$ cat src/rtl/catch_judge_pkg.sv
// Shared encodings, screen geometry and the box-overlap helper for the catch/miss judge.
package catch_judge_pkg;

  typedef enum logic [1:0] {
    ST_IDLE   = 2'b00,
    ST_PLAY   = 2'b01,
    ST_FREEZE = 2'b10,
    ST_OVER   = 2'b11
  } state_t;

  localparam int SCR_W          = 640;
  localparam int SCR_H          = 480;
  localparam int COORD_W        = $clog2(SCR_W) + 2;
  localparam int CMP_W          = COORD_W + 1;
  localparam int DEF_OBJ_W      = 40;
  localparam int DEF_OBJ_FLOOR  = SCR_H - DEF_OBJ_W;
  localparam int DEF_PLY_W      = 80;
  localparam int DEF_PLY_H      = 20;
  localparam int DEF_LIVES_INIT = 3;

  // One extra bit on every operand so edge + length can never wrap.
  function automatic logic spans_overlap(input logic [CMP_W-1:0] a0,
                                         input logic [CMP_W-1:0] a_len,
                                         input logic [CMP_W-1:0] b0,
                                         input logic [CMP_W-1:0] b_len);
    return (a0 < b0 + b_len) && (b0 < a0 + a_len);
  endfunction

endpackage

$ cat src/rtl/catch_judge_if.sv
// Signal bundle between the object/paddle sources, the judge and the VGA overlay.
interface catch_judge_if;
  import catch_judge_pkg::*;

  logic               start;
  logic [COORD_W-1:0] obj_x;
  logic [COORD_W-1:0] obj_y;
  logic               end_show;
  logic [COORD_W-1:0] player_x;
  logic [COORD_W-1:0] player_y;
  logic               freeze;
  logic               hit;
  logic               miss;
  logic [15:0]        score_bcd;
  logic [1:0]         lives;
  logic [1:0]         state;
  logic               won;

  modport master (
    output start, obj_x, obj_y, end_show, player_x, player_y,
    input  freeze, hit, miss, score_bcd, lives, state, won
  );

  modport slave (
    input  start, obj_x, obj_y, end_show, player_x, player_y,
    output freeze, hit, miss, score_bcd, lives, state, won
  );
endinterface

$ cat src/rtl/catch_judge_bcd_cnt4.sv
// Four-digit BCD score counter: synchronous clear, +1 on inc, sticks at 9999.
module catch_judge_bcd_cnt4 (
  input  logic        clk,
  input  logic        rst,
  input  logic        clr,
  input  logic        inc,
  output logic [15:0] bcd
);

  logic [15:0] r_bcd;

  function automatic logic [15:0] bcd_sat_inc(input logic [15:0] v);
    logic [15:0] r;
    logic        carry;
    r     = v;
    carry = 1'b1;
    if (v == 16'h9999) return v;
    for (int d = 0; d < 4; d++) begin
      if (carry) begin
        if (r[4*d +: 4] == 4'd9) begin
          r[4*d +: 4] = 4'd0;
        end else begin
          r[4*d +: 4] = r[4*d +: 4] + 4'd1;
          carry       = 1'b0;
        end
      end
    end
    return r;
  endfunction

  always_ff @(posedge clk or posedge rst) begin
    if (rst) begin
      r_bcd <= '0;
    end else if (clr) begin
      r_bcd <= '0;
    end else if (inc) begin
      r_bcd <= bcd_sat_inc(r_bcd);
    end
  end

  assign bcd = r_bcd;

endmodule

$ cat src/rtl/catch_judge.sv
// Game-rule stage: detects catches and misses of the falling object, keeps score/lives
// and runs the IDLE/PLAY/FREEZE/OVER game flow; freeze holds the object source.
module catch_judge
  import catch_judge_pkg::*;
#(
  parameter int OBJ_W      = DEF_OBJ_W,
  parameter int PLY_W      = DEF_PLY_W,
  parameter int PLY_H      = DEF_PLY_H,
  parameter int OBJ_FLOOR  = DEF_OBJ_FLOOR,
  parameter int LIVES_INIT = DEF_LIVES_INIT,
  parameter int FREEZE_CYC = 25000000
) (
  input  logic          clk,
  input  logic          rst,
  catch_judge_if.slave  bus
);

  localparam int               CNT_W    = (FREEZE_CYC > 1) ? $clog2(FREEZE_CYC) : 1;
  localparam logic [CNT_W-1:0] CNT_LOAD = CNT_W'(FREEZE_CYC - 1);

  state_t             r_state, w_state_nxt;
  logic [CNT_W-1:0]   r_frz_cnt, w_frz_cnt_nxt;
  logic [1:0]         r_lives, w_lives_nxt;
  logic               r_won, w_won_nxt;
  logic               r_hit, w_hit_nxt;
  logic               r_miss, w_miss_nxt;
  logic               r_caught, w_caught_nxt;
  logic               r_ov_q;
  logic               r_start_q;
  logic [COORD_W-1:0] r_prev_y;

  logic        w_overlap;
  logic        w_wrap;
  logic        w_catch;
  logic        w_start_rise;
  logic        w_score_clr;
  logic        w_score_inc;
  logic [15:0] w_score_bcd;

  assign w_overlap = spans_overlap({1'b0, bus.obj_x}, CMP_W'(OBJ_W),
                                   {1'b0, bus.player_x}, CMP_W'(PLY_W))
                  && spans_overlap({1'b0, bus.obj_y}, CMP_W'(OBJ_W),
                                   {1'b0, bus.player_y}, CMP_W'(PLY_H));

  assign w_wrap       = (r_prev_y == COORD_W'(OBJ_FLOOR)) && (bus.obj_y == '0);
  assign w_start_rise = bus.start && !r_start_q;

  // A caught flag still set at the wrap belongs to the previous object, so it must
  // not mask an overlap that starts on the very cycle the new object appears.
  assign w_catch = (r_state == ST_PLAY) && w_overlap && !r_ov_q && !(r_caught && !w_wrap);

  always_comb begin
    w_state_nxt   = r_state;
    w_frz_cnt_nxt = r_frz_cnt;
    w_lives_nxt   = r_lives;
    w_won_nxt     = r_won;
    w_hit_nxt     = 1'b0;
    w_miss_nxt    = 1'b0;
    w_score_clr   = 1'b0;
    w_score_inc   = 1'b0;
    w_caught_nxt  = r_caught;

    if (w_catch) begin
      w_caught_nxt = 1'b1;
    end else if (w_wrap) begin
      w_caught_nxt = 1'b0;
    end

    case (r_state)
      ST_IDLE: begin
        if (bus.start) begin
          w_state_nxt  = ST_PLAY;
          w_score_clr  = 1'b1;
          w_lives_nxt  = 2'(LIVES_INIT);
          w_won_nxt    = 1'b0;
          w_caught_nxt = 1'b0;
        end
      end
      ST_PLAY: begin
        if (w_catch) begin
          w_hit_nxt     = 1'b1;
          w_score_inc   = 1'b1;
          w_frz_cnt_nxt = CNT_LOAD;
          w_state_nxt   = ST_FREEZE;
        end
        // end of sequence outranks a miss; a same-cycle catch has still scored above
        if (bus.end_show) begin
          w_state_nxt = ST_OVER;
          w_won_nxt   = (r_lives != 2'd0);
        end else if (w_wrap && !r_caught && !w_catch) begin
          w_miss_nxt = 1'b1;
          if (r_lives != 2'd0) w_lives_nxt = r_lives - 2'd1;
          if (r_lives <= 2'd1) begin
            w_state_nxt = ST_OVER;
            w_won_nxt   = 1'b0;
          end
        end
      end
      ST_FREEZE: begin
        if (bus.end_show) begin
          w_state_nxt = ST_OVER;
          w_won_nxt   = 1'b1;
        end else if (r_frz_cnt == '0) begin
          w_state_nxt = ST_PLAY;
        end else begin
          w_frz_cnt_nxt = r_frz_cnt - CNT_W'(1);
        end
      end
      ST_OVER: begin
        if (w_start_rise) w_state_nxt = ST_IDLE;
      end
      default: begin
        w_state_nxt = ST_IDLE;
      end
    endcase
  end

  always_ff @(posedge clk or posedge rst) begin
    if (rst) begin
      r_state   <= ST_IDLE;
      r_frz_cnt <= '0;
      r_lives   <= 2'(LIVES_INIT);
      r_won     <= 1'b0;
      r_hit     <= 1'b0;
      r_miss    <= 1'b0;
      r_caught  <= 1'b0;
      r_ov_q    <= 1'b0;
      r_start_q <= 1'b0;
      r_prev_y  <= '0;
    end else begin
      r_state   <= w_state_nxt;
      r_frz_cnt <= w_frz_cnt_nxt;
      r_lives   <= w_lives_nxt;
      r_won     <= w_won_nxt;
      r_hit     <= w_hit_nxt;
      r_miss    <= w_miss_nxt;
      r_caught  <= w_caught_nxt;
      r_ov_q    <= w_overlap;
      r_start_q <= bus.start;
      r_prev_y  <= bus.obj_y;
    end
  end

  catch_judge_bcd_cnt4 u_score (
    .clk (clk),
    .rst (rst),
    .clr (w_score_clr),
    .inc (w_score_inc),
    .bcd (w_score_bcd)
  );

  assign bus.freeze    = (r_state != ST_PLAY);
  assign bus.hit       = r_hit;
  assign bus.miss      = r_miss;
  assign bus.score_bcd = w_score_bcd;
  assign bus.lives     = r_lives;
  assign bus.state     = r_state;
  assign bus.won       = r_won;

endmodule

$ cat src/flat_wrapper.sv
// flat-port wrapper written by rule: the top's interface ports become plain ports
module catch_judge_flat import catch_judge_pkg::*;
#(
  parameter int OBJ_W      = DEF_OBJ_W,
  parameter int PLY_W      = DEF_PLY_W,
  parameter int PLY_H      = DEF_PLY_H,
  parameter int OBJ_FLOOR  = DEF_OBJ_FLOOR,
  parameter int LIVES_INIT = DEF_LIVES_INIT,
  parameter int FREEZE_CYC = 25000000
)
  (clk, rst, bus_start, bus_obj_x, bus_obj_y, bus_end_show, bus_player_x, bus_player_y, bus_freeze, bus_hit, bus_miss, bus_score_bcd, bus_lives, bus_state, bus_won);
  catch_judge_if bus_i ();
  input  logic clk;
  input  logic rst;
  input wire logic [$bits(bus_i.start)-1:0] bus_start;
  input wire logic [$bits(bus_i.obj_x)-1:0] bus_obj_x;
  input wire logic [$bits(bus_i.obj_y)-1:0] bus_obj_y;
  input wire logic [$bits(bus_i.end_show)-1:0] bus_end_show;
  input wire logic [$bits(bus_i.player_x)-1:0] bus_player_x;
  input wire logic [$bits(bus_i.player_y)-1:0] bus_player_y;
  output wire logic [$bits(bus_i.freeze)-1:0] bus_freeze;
  output wire logic [$bits(bus_i.hit)-1:0] bus_hit;
  output wire logic [$bits(bus_i.miss)-1:0] bus_miss;
  output wire logic [$bits(bus_i.score_bcd)-1:0] bus_score_bcd;
  output wire logic [$bits(bus_i.lives)-1:0] bus_lives;
  output wire logic [$bits(bus_i.state)-1:0] bus_state;
  output wire logic [$bits(bus_i.won)-1:0] bus_won;
  assign bus_i.start = bus_start;
  assign bus_i.obj_x = bus_obj_x;
  assign bus_i.obj_y = bus_obj_y;
  assign bus_i.end_show = bus_end_show;
  assign bus_i.player_x = bus_player_x;
  assign bus_i.player_y = bus_player_y;
  assign bus_freeze = bus_i.freeze;
  assign bus_hit = bus_i.hit;
  assign bus_miss = bus_i.miss;
  assign bus_score_bcd = bus_i.score_bcd;
  assign bus_lives = bus_i.lives;
  assign bus_state = bus_i.state;
  assign bus_won = bus_i.won;
  catch_judge #(.OBJ_W(OBJ_W), .PLY_W(PLY_W), .PLY_H(PLY_H), .OBJ_FLOOR(OBJ_FLOOR), .LIVES_INIT(LIVES_INIT), .FREEZE_CYC(FREEZE_CYC)) u_core (.clk(clk), .rst(rst), .bus(bus_i));
endmodule
$ cat config.mk
export PLATFORM = asap7
export DESIGN_NAME = catch_judge_flat
export DESIGN_NICKNAME = d
export VERILOG_FILES = /design/src/rtl/catch_judge_pkg.sv /design/src/rtl/catch_judge_if.sv /design/src/rtl/catch_judge_bcd_cnt4.sv /design/src/rtl/catch_judge.sv /design/src/flat_wrapper.sv
export SDC_FILE = /design/constraint.sdc
export NUM_CORES = 1
export LEC_CHECK = 0
export ABC_AREA = 1
export BUFFER_PORTS_ARGS = -buffer_cell BUFx2_ASAP7_75t_R
export CAP_MARGIN = 20
export CORE_MARGIN = 3
export CORE_UTILIZATION = 35
export CORNER = BC
export CTS_BUF_LIST = BUFx4_ASAP7_75t_R BUFx8_ASAP7_75t_R
export DETAILED_ROUTE_END_ITERATION = 7
export MAX_ROUTING_LAYER = M5
export PLACE_DENSITY = 0.59
export SLEW_MARGIN = 5
export SYNTH_ARGS = -nofsm -noshare
export SYNTH_HDL_FRONTEND = slang
export SYNTH_SLANG_ARGS = --single-unit
$ cat constraint.sdc
# times in ps, capacitances in fF
create_clock -name clk -period 940 [get_ports clk]
set_input_delay 47 -clock clk [delete_from_list [all_inputs] [get_ports clk]]
set_output_delay 47 -clock clk [all_outputs]
set_load 2 [all_outputs]
==> impl_metrics.py, run 1 <==
metrics = {
    "cts": {
        "cts_setup_buffers": 0,
        "ctsResizeCount": 0,
        "ctsHoldBuffers": 3,
        "cts_buffers": 9,
        "cts_sinks": 63,
        "cts.path.max_buffers": 2,
        "clkSlewWorstSetupHoldPaths_ps": 17,
        "htreeDepth": 3,
        "insertion_delay_ps": 47,
        "cts_tree": "done",
        "root_buffer": "BUFx4",
    },
    "cells_and_area": {
        "n_fill_cell": 1270,
        "area_growth_pct": 12.9,
        "register_area_sq_um": 23.9,
        "nNetsFinal": 891,
        "num_antenna_cells": 0,
        "multiInputGateArea_sq_um": 56.9,
        "finalInstanceArea_sq_um": 99.4,
        "drive_gt1_frac": 0.226,
    },
    "route": {
        "totalWireLength_mm": 1.60,
        "drc": 0,
        "m3WireLength_um": 746,
        "wl_m4_um": 111,
        "vias": 5847,
        "wl_per_cell_um": 1.67,
        "ant_nets": 0,
        "dr.first_iter.drc_count": 107,
        "via_per_inst": 6.10,
        "first_pass_iters": 3,
        "wl_m2_um": 659,
    },
    "worst_setup_path": {
        "endpoint_kind": "register",
        "critical_path.endpoint": "u_core.r_frz_cnt[10]$_DFFE_PP0P_",
        "reg2reg_to": "u_core.r_frz_cnt[10]$_DFFE_PP0P_",
        "r2r_start": "u_core.r_frz_cnt[3]$_DFFE_PP0P_",
        "r2r_setup_slack_ps": 512,
        "crit_required_ps": 981,
        "reg2regPathDepth": 14,
        "worstPathMaxFanout": 15,
        "cp-startpoint": "u_core.r_frz_cnt[3]$_DFFE_PP0P_",
        "path_class": "register to register",
        "crit_path_start_kind": "register",
        "cp.arrival_ps": 469,
    },
    "sta": {
        "clock_skew_ps": 2.96,
        "drv_slew": 0,
        "fmax_ghz": 2.33,
        "rsz0062_at_grt": "false",
        "hold_viol": 0,
        "worst_pin_slew_ps": 223,
        "max-slew-margin-rel": 0.303,
        "setup_viol": 0,
        "post-route-period-util": 0.456,
        "setup_tns_ps": 0,
        "layout_min_cycle_time_ps": 428,
    },
    "placement": {
        "dpl.hpwl_mm": 1.34,
        "gp_congestion": 0.540,
        "port_buffers": 75,
        "place_area_sq_um": 97.3,
    },
    "synth": {
        "synth-seq-area-share": 0.271,
        "synth_top_cell_by_area": "DFFASRHQNx1",
        "yosys.area_share.simple": 0.348,
        "synth_comb_area_leader": "simple AND/OR/NAND/NOR gates",
        "yosysMostFrequentCell": "INVx1",
        "synth_fa_ha_area_frac": 0.00298,
        "synth_top_area_frac": 0.271,
        "synth-seq-cells": 63,
        "ys_warn_count": 1,
        "synth-compound-area-share": 0.219,
        "ys.flop_type": "DFFASRHQNx1",
        "synthTopCellsByCount": "109 x INVx1, 93 x NAND2x1, 90 x NOR2x1, 72 x AOI21x1",
        "avgSynthCellArea_sq_um": 0.124,
        "synth.area.top_cells": "DFFASRHQNx1 27%, AOI21x1 9.5%, NAND2x1 9.2%, NOR2x1 8.9%, OAI21x1 8.4%",
        "async_flop_share": 1.00,
        "synth_cells": 710,
        "synth_xor_area_frac": 0.0766,
        "syn_area_sq_um": 88.0,
        "yosysUniqueCellTypes": 34,
    },
    "power_and_ir_drop": {
        "peakVddDrop_uv": 1910,
        "p_sw_frac": 0.461,
        "intPower_uw": 215,
        "power_leakage_uw": 0.0531,
        "powerDensity_nw_per_um2": 4030,
        "power_frac_seq": 0.332,
        "pwr-share-comb": 0.493,
        "p_switching_uw": 184,
        "p_clk_frac": 0.174,
    },
    "global_route": {
        "grt_max_degree": 64,
        "grt_pass1_vias": 5457,
        "grt_use_total": 0.0533,
        "grt.overflow.total": 0,
        "grt_pass1_wl_mm": 2.63,
    },
    "min_path": {
        "hold_depth": 1,
        "hp-class": "input pin to register",
    },
    "floorplan": {
        "ios": 76,
        "die_area_sq_um": 478,
        "die_y_um": 21.9,
        "core_area_sq_um": 244,
        "row_count": 57,
        "die_x_um": 21.9,
        "initial_core_util": 0.361,
    },
    "job": {
        "cap_violations": 0,
    },
    "status": {
        "status": "finished, final reports clean",
    },
}
-- power groups by stage --
stage	sequential [uW]	clock, uW	combinational, uW
6_report	133	69.7	197
5_1_grt	134	74.4	209
4_1_cts	133	70.9	199
3_5_place_dp	135	0	199
3_3_place_gp	135	0	198
2_1_floorplan	128	0	176
-- cells in the final DEF (no fill, tap or decap), types with 9 or more instances in the layout --
cell type	n
AND2x2	16
INVx1	108
NOR2x1	90
TIEHIx1	63
AND3x1	19
XNOR2x2	9
NOR3x1	22
DFFASRHQNx1	63
BUFx2	82
OAI21x1	63
XOR2x2	33
AO21x1	12
AOI21x1	72
NAND2x1	93
NAND3x1	27
OA21x2	10
BUFx4	9
-- how the worst min path moves through the flow --
stage | from | end
final | bus_obj_y[1] | u_core.r_prev_y[1]$_DFF_PP0_
after global routing | bus_obj_y[1] | u_core.r_prev_y[1]$_DFF_PP0_
after CTS | bus_obj_y[10] | u_core.r_prev_y[10]$_DFF_PP0_
after detailed placement | u_core.u_score.bcd[15]$_DFFE_PP0P_ | u_core.u_score.bcd[15]$_DFFE_PP0P_
after global placement | u_core.u_score.bcd[15]$_DFFE_PP0P_ | u_core.u_score.bcd[15]$_DFFE_PP0P_
after floorplan | u_core.u_score.bcd[15]$_DFFE_PP0P_ | u_core.u_score.bcd[15]$_DFFE_PP0P_
-- worst max-delay path, stage by stage (launching register included) --
cell	delay (ps)
DFFASRHQNx1	59
NAND2x1	18
NOR2x1	16
NAND3x1	24
NOR3x1	17
NAND2x1	16
NOR3x1	17
NAND3x1	18
NOR3x1	20
NAND3x1	25
NOR3x1	22
AOI21x1	55
NOR2x2	51
INVx2	40
OAI21x1	11
-- through the flow --
| stage | std cells | power [uW] | setup slack, ps | hold WS, ps | utilization |
|---|---|---|---|---|---|
| floorplan | 772 | 304 | 607 | 36.2 | - |
| global placement | 935 | 333 | 523 | 37.7 | 0.400 |
| detailed placement | 935 | 334 | 518 | 37.9 | 0.400 |
| CTS | 954 | 403 | 516 | 0.582 | 0.407 |
| global route | 958 | 417 | 491 | 0.368 | 0.408 |
| finish | 958 | 400 | 512 | 3.49 | 0.408 |
-- sequential cells by signal (all words and copies together) (netlist names) --
| signal | count |
|---|---|
| u_core.r_ov_q | 1 |
| u_core.bus.hit | 1 |
| u_core.bus.miss | 1 |
| u_core.bus.state | 2 |
| u_core.r_caught | 1 |
| u_core.bus.won | 1 |
| u_core.r_start_q | 1 |
| u_core.u_score.bcd | 16 |
| u_core.r_frz_cnt | 25 |
| u_core.r_prev_y | 12 |
| u_core.bus.lives | 2 |
-- cell families (layout without fill, tap and decap cells) --
kind of cell,after synthesis,after routing
buffers and inverters,139,211
AOI/OAI and AO/OA,167,167
xor gates and xnor gates,42,42
and+or+nand+nor,296,296
DFF,63,63
adders and majority gates,2,2
other,1,63
-- metal layers --
layer	track usage	part of all wire	up-vias
M7	-	0	-
M6	-	0	0
M5	0.0169	0.050	0
M4	0.0161	0.070	69
M3	0.0768	0.47	151
M2	0.0908	0.41	3166
M1	-	-	2461
-- area by class of cell --
type	instances	area share
multi-input combinational	507	0.573
timing repair buffer	82	0.0602
clock inverter	6	0.00426
inverter	113	0.0505
tap	114	0.0335
sequential	63	0.240
tie	63	0.0277
clock buffer	10	0.0110
Note: power is estimated with default switching activity, not from simulation.
==> run 2: changes to the inputs <==
- clock period: 940 -> 440 ps (I/O delays scaled with it)
==> run 2 against run 1 <==
  * Cell count rose by 2.4%
  * Via count rose by 2.0%
  * Clock skew fell by 0.18 ps
  * Critical endpoint is now u_core.r_frz_cnt[11]$_DFFE_PP0P_
==> impl_metrics.py, run 2 (synthesis results as in run 1) <==
metrics = {
    "sta": {
        "post-route-period-util": 0.807,
        "fin_ws_ps": 84.7,
        "fmax_ghz": 2.81,
        "hold_viol": 0,
        "clock_skew_ps": 2.78,
        "setup_viol": 0,
        "rsz0062_at_grt": "false",
        "setup_tns_ps": 0,
        "worst_pin_slew_ps": 222,
        "layout_min_cycle_time_ps": 355,
        "drv_slew": 0,
        "max-slew-margin-rel": 0.306,
    },
    "cells_and_area": {
        "nNetsFinal": 915,
        "multiInputGateArea_sq_um": 56.9,
        "register_area_sq_um": 23.9,
        "mostFrequentLayoutCell": "INVx1",
        "num_antenna_cells": 0,
        "n_fill_cell": 1334,
        "largest_reg_flops": 25,
        "area_growth_pct": 14.9,
        "layout_common_cells": "108 x INVx1, 104 x BUFx2, 93 x NAND2x1, 90 x NOR2x1, 72 x AOI21x1",
        "final_util": 0.415,
        "largest_register": "u_core.r_frz_cnt",
        "drive_gt1_frac": 0.247,
    },
    "route": {
        "ant_nets": 0,
        "vias": 5965,
        "totalWireLength_mm": 1.60,
        "via_per_inst": 6.08,
        "drc": 0,
        "wl_per_cell_um": 1.64,
        "first_pass_iters": 4,
        "dr.first_iter.drc_count": 103,
    },
    "cts": {
        "ctsResizeCount": 0,
        "cts_sinks": 63,
        "root_buffer": "BUFx4",
        "cts.path.max_buffers": 2,
        "htreeDepth": 3,
        "clkSlewWorstSetupHoldPaths_ps": 16,
        "ctsHoldBuffers": 29,
        "insertion_delay_ps": 47,
        "cts_setup_buffers": 0,
        "cts_buffers": 9,
        "cts_tree": "done",
    },
    "floorplan": {
        "die_x_um": 21.9,
        "core_area_sq_um": 244,
        "ios": 76,
        "initial_core_util": 0.361,
        "row_count": 57,
        "die_area_sq_um": 478,
        "die_y_um": 21.9,
    },
    "global_route": {
        "grt.overflow.total": 0,
        "grt_pass1_vias": 5746,
        "grt_max_degree": 64,
        "grt_use_total": 0.0540,
        "grt_pass1_wl_mm": 2.68,
    },
    "placement": {
        "dpl.hpwl_mm": 1.34,
        "port_buffers": 75,
        "dp_slack_ps": 78.0,
        "gp_congestion": 0.543,
    },
    "worst_setup_path": {
        "cp_slowest_cell": "OAI21x1",
        "cp_cell_sequence": "AND3x1 > NAND3x1 > NOR3x1 > NAND2x1 > NOR3x1 > NAND3x1 > NOR3x1 > NAND3x1 > NOR2x1 > NAND2x1 > OAI21x1 > NOR2x1 > AOI21x1",
        "critPathMaxStageDelay_ps": 58,
        "worstPathMaxFanout": 16,
        "cp.arrival_ps": 387,
        "crit_required_ps": 472,
        "crit_path_start_kind": "register",
        "endpoint_kind": "register",
        "path_class": "register to register",
    },
    "power_and_ir_drop": {
        "powerDensity_nw_per_um2": 8530,
        "power_leakage_uw": 0.0543,
        "peakVddDrop_uv": 4110,
        "total_power_uw": 862,
    },
    "job": {
        "cap_violations": 0,
    },
    "status": {
        "status": "finished, final reports clean",
    },
    "min_path": {
        "hp-class": "input pin to register",
    },
}
## run 2: changes by cell type in the layout (fill, tap and decap cells not counted), sizes merged
cell and change:
BUF +25, INV -2
## run 2: worst paths after layout
path / start / endpoint / slack (ps) / cells past startpoint
worst min-delay path: bus_obj_y[6] / u_core.r_prev_y[6]$_DFF_PP0_ / 2 / 3
worst min register to register: u_core.bus.won$_DFFE_PP0P_ / u_core.bus.won$_DFFE_PP0P_ / 38 / 1
worst max register to register: u_core.r_frz_cnt[0]$_DFFE_PP0P_ / u_core.r_frz_cnt[11]$_DFFE_PP0P_ / 85 / 13
max in group asynchronous: rst / u_core.bus.lives[0]$_DFFE_PP1P_ / 329 / 2
worst max-delay path: u_core.r_frz_cnt[0]$_DFFE_PP0P_ / u_core.r_frz_cnt[11]$_DFFE_PP0P_ / 85 / 13
min in group asynchronous: rst / u_core.u_score.bcd[14]$_DFFE_PP0P_ / 18 / 2
## run 2: metal layers
metal	up-vias	wire, um	track usage	share of wire
M4	72	104	0.0157	0.065
M6	0	0	-	0
M2	3253	661	0.0895	0.41
M5	0	98	0.0196	0.061
M3	132	739	0.0785	0.46
M1	2508	-	-	-
M7	-	0	-	0
## run 2: area by class of cell
| cell class | count | area share |
|---|---|---|
| Multi-Input combinational cell | 507 | 0.562 |
| Clock inverter | 4 | 0.00245 |
| Timing Repair Buffer | 106 | 0.0767 |
| Clock buffer | 11 | 0.0125 |
| Tap cell | 114 | 0.0329 |
| Inverter | 113 | 0.0496 |
| Tie cell | 63 | 0.0272 |
| Sequential cell | 63 | 0.236 |
## run 2: metrics by stage
| step | hold WS [ps] | std cells | instance area, sq um |
|---|---|---|---|
| floorplan | 12.0 | 772 | 90.7 |
| detailed placement | 24.4 | 937 | 97.5 |
| global placement | 24.3 | 937 | 97.5 |
| CTS | 0.606 | 981 | 101 |
| global route | 0.142 | 981 | 101 |
| finish | 1.59 | 981 | 101 |
## run 2: power by group
group | internal (uW) | leakage, uW | switching (uW)
Clock | 72.2 | 0.00114 | 78.8
Sequential | 231 | 0.00725 | 53.3
Combinational | 170 | 0.0459 | 257
## run 2: worst max-delay path, delay by kind of cell, from the launching register on
family,cells,cell delay [ps]
AND/OR/NAND/NOR,11,203
AO/OA/AOI/OAI,2,70
flip-flops,1,56
==> run 3: changes to the inputs <==
- clock period: 440 -> 333 ps (I/O delays scaled with it)
==> run 3 against run 2 <==
  * The flow now finishes with violations (hold timing)
  * First-iteration DRC count decreased by 33%
  * Sequential power increased by 27%
  * Highest routed layer unchanged
  * Wire length increased by 3.1%
  * Fmax increased by 13%
  * Largest power group unchanged
==> impl_metrics.py, run 3 (synthesis results as in run 1) <==
metrics = {
    "floorplan": {
        "die_x_um": 21.9,
        "ios": 76,
        "initial_core_util": 0.361,
        "die_y_um": 21.9,
        "core_area_sq_um": 244,
        "die_area_sq_um": 478,
        "row_count": 57,
    },
    "cells_and_area": {
        "nNetsFinal": 948,
        "largest_reg_flops": 25,
        "num_antenna_cells": 0,
        "mostFrequentLayoutCell": "BUFx2",
        "register_area_sq_um": 23.9,
        "finalInstanceArea_sq_um": 104,
        "largest_register": "u_core.r_frz_cnt",
        "final_util": 0.427,
        "final_cells": 1015,
        "n_fill_cell": 1338,
        "layout_common_cells": "111 x BUFx2, 108 x INVx1, 93 x NAND2x1, 90 x NOR2x1, 72 x AOI21x1",
        "drive_gt1_frac": 0.275,
        "area_growth_pct": 18.3,
        "multiInputGateArea_sq_um": 56.9,
    },
    "power_and_ir_drop": {
        "powerDensity_nw_per_um2": 11300,
        "peakVddDrop_uv": 4700,
        "power_leakage_uw": 0.0571,
    },
    "sta": {
        "layout_min_cycle_time_ps": 314,
        "rsz0062_at_grt": "false",
        "setup_viol": 0,
        "drv_slew": 0,
        "fmax_ghz": 3.19,
        "hold_viol": 1,
        "clock_skew_ps": 2.76,
        "worst_pin_slew_ps": 159,
        "holdWs_ps": -0.897,
        "max-slew-margin-rel": 0.502,
        "setup_tns_ps": 0,
        "post-route-period-util": 0.942,
    },
    "global_route": {
        "grt.busiest_layer": "M2",
        "grt_use_m2": 0.0963,
        "m4_usage": 0.0151,
        "grt_max_degree": 46,
        "grt_pass1_vias": 5799,
        "grt.overflow.total": 0,
        "grt_pass1_wl_mm": 2.75,
        "grtUsagem3": 0.0809,
        "grt_use_total": 0.0558,
    },
    "placement": {
        "dpl.hpwl_mm": 1.39,
        "port_buffers": 75,
        "place_area_sq_um": 99.8,
        "gp_congestion": 0.553,
        "dp_cells": 963,
    },
    "cts": {
        "cts_sinks": 63,
        "clkSlewWorstSetupHoldPaths_ps": 17,
        "htreeDepth": 3,
        "cts_setup_buffers": 0,
        "cts.path.max_buffers": 2,
        "cts_buffers": 9,
        "root_buffer": "BUFx4",
        "insertion_delay_ps": 47,
        "cts_tree": "done",
    },
    "worst_setup_path": {
        "crit_path_start_kind": "register",
        "worstPathMaxFanout": 12,
        "cp.arrival_ps": 347,
        "path_class": "register to register",
        "endpoint_kind": "register",
        "crit_required_ps": 366,
    },
    "route": {
        "vias": 6115,
        "drc": 0,
        "first_pass_iters": 4,
        "ant_nets": 0,
        "totalWireLength_mm": 1.65,
        "dr.first_iter.drc_count": 69,
        "via_per_inst": 6.02,
        "wl_per_cell_um": 1.63,
    },
    "job": {
        "cap_violations": 0,
    },
    "status": {
        "violations": "hold timing",
        "status": "finished, violations left",
    },
    "min_path": {
        "hp-class": "input pin to asynchronous set/reset pin",
    },
}
run 3: cell count changes in the layout (fill, tap and decap cells not counted), sizes merged:
cell	previous run	this run
BUF	117	149
INV	117	119
run 3: metal layers:
layer / vias to the layer above / routed length [um]
M7: - / 0
M6: 0 / 0
M5: 0 / 84
M4: 72 / 123
M3: 178 / 764
M2: 3290 / 682
M1: 2575 / -
run 3: through the flow:
step | worst slack (ps) | total power, uW
floorplan | 0.827 | 857
global placement | 12.2 | 972
detailed placement | 10.3 | 974
CTS | 14.2 | 1190
global route | 0.321 | 1230
finish | 19.4 | 1170
run 3: final cells by class:
class / instances / share of cell area
Clock buffer: 10 / 0.00981
Clock inverter: 6 / 0.00532
Inverter: 113 / 0.0482
Multi-Input combinational cell: 507 / 0.547
Sequential cell: 63 / 0.229
Tap cell: 114 / 0.0319
Tie cell: 63 / 0.0265
Timing Repair Buffer: 139 / 0.102
run 3: worst paths after layout:
kind                                                     from                                 end  slack [ps]  cells after the start
setup reg to reg              u_core.r_frz_cnt[5]$_DFFE_PP0P_    u_core.r_frz_cnt[10]$_DFFE_PP0P_          19                     14
hold reg to reg            u_core.u_score.bcd[15]$_DFFE_PP0P_  u_core.u_score.bcd[15]$_DFFE_PP0P_          37                      1
hold / removal                                            rst  u_core.u_score.bcd[15]$_DFFE_PP0P_        -0.9                      2
setup / recovery              u_core.r_frz_cnt[5]$_DFFE_PP0P_    u_core.r_frz_cnt[10]$_DFFE_PP0P_          19                     14
min in group clk                                 bus_obj_y[8]        u_core.r_prev_y[8]$_DFF_PP0_           3                      3
max in group asynchronous                                 rst     u_core.r_frz_cnt[4]$_DFFE_PP0P_         259                      3
run 3: power by group:
part           switching (uW)  internal (uW)  leakage (uW)  total, uW
clock network             121           84.2       0.00119        205
logic                     360            247        0.0487        607
registers                57.9            304       0.00725        362
run 3: critical path, stage by stage (launching register included):
cell	delay, ps
DFFASRHQNx1	45
NAND2x1	14
NOR2x1	16
NAND3x1	24
NOR3x1	17
NAND2x1	17
NOR3x1	17
NAND3x1	18
NOR3x1	19
NAND3x1	18
NOR3x1	19
AOI21x1	19
BUFx3	30
OAI21x1	14
OAI21x1	7
run 3: what timing repair did:
action | 4_1_cts | 5_1_grt
hold endpoints to repair | 16 | 0
resized for setup | 0 | 1
hold buffers | 36 | 0
endpoints found under the setup margin | 0 | 11
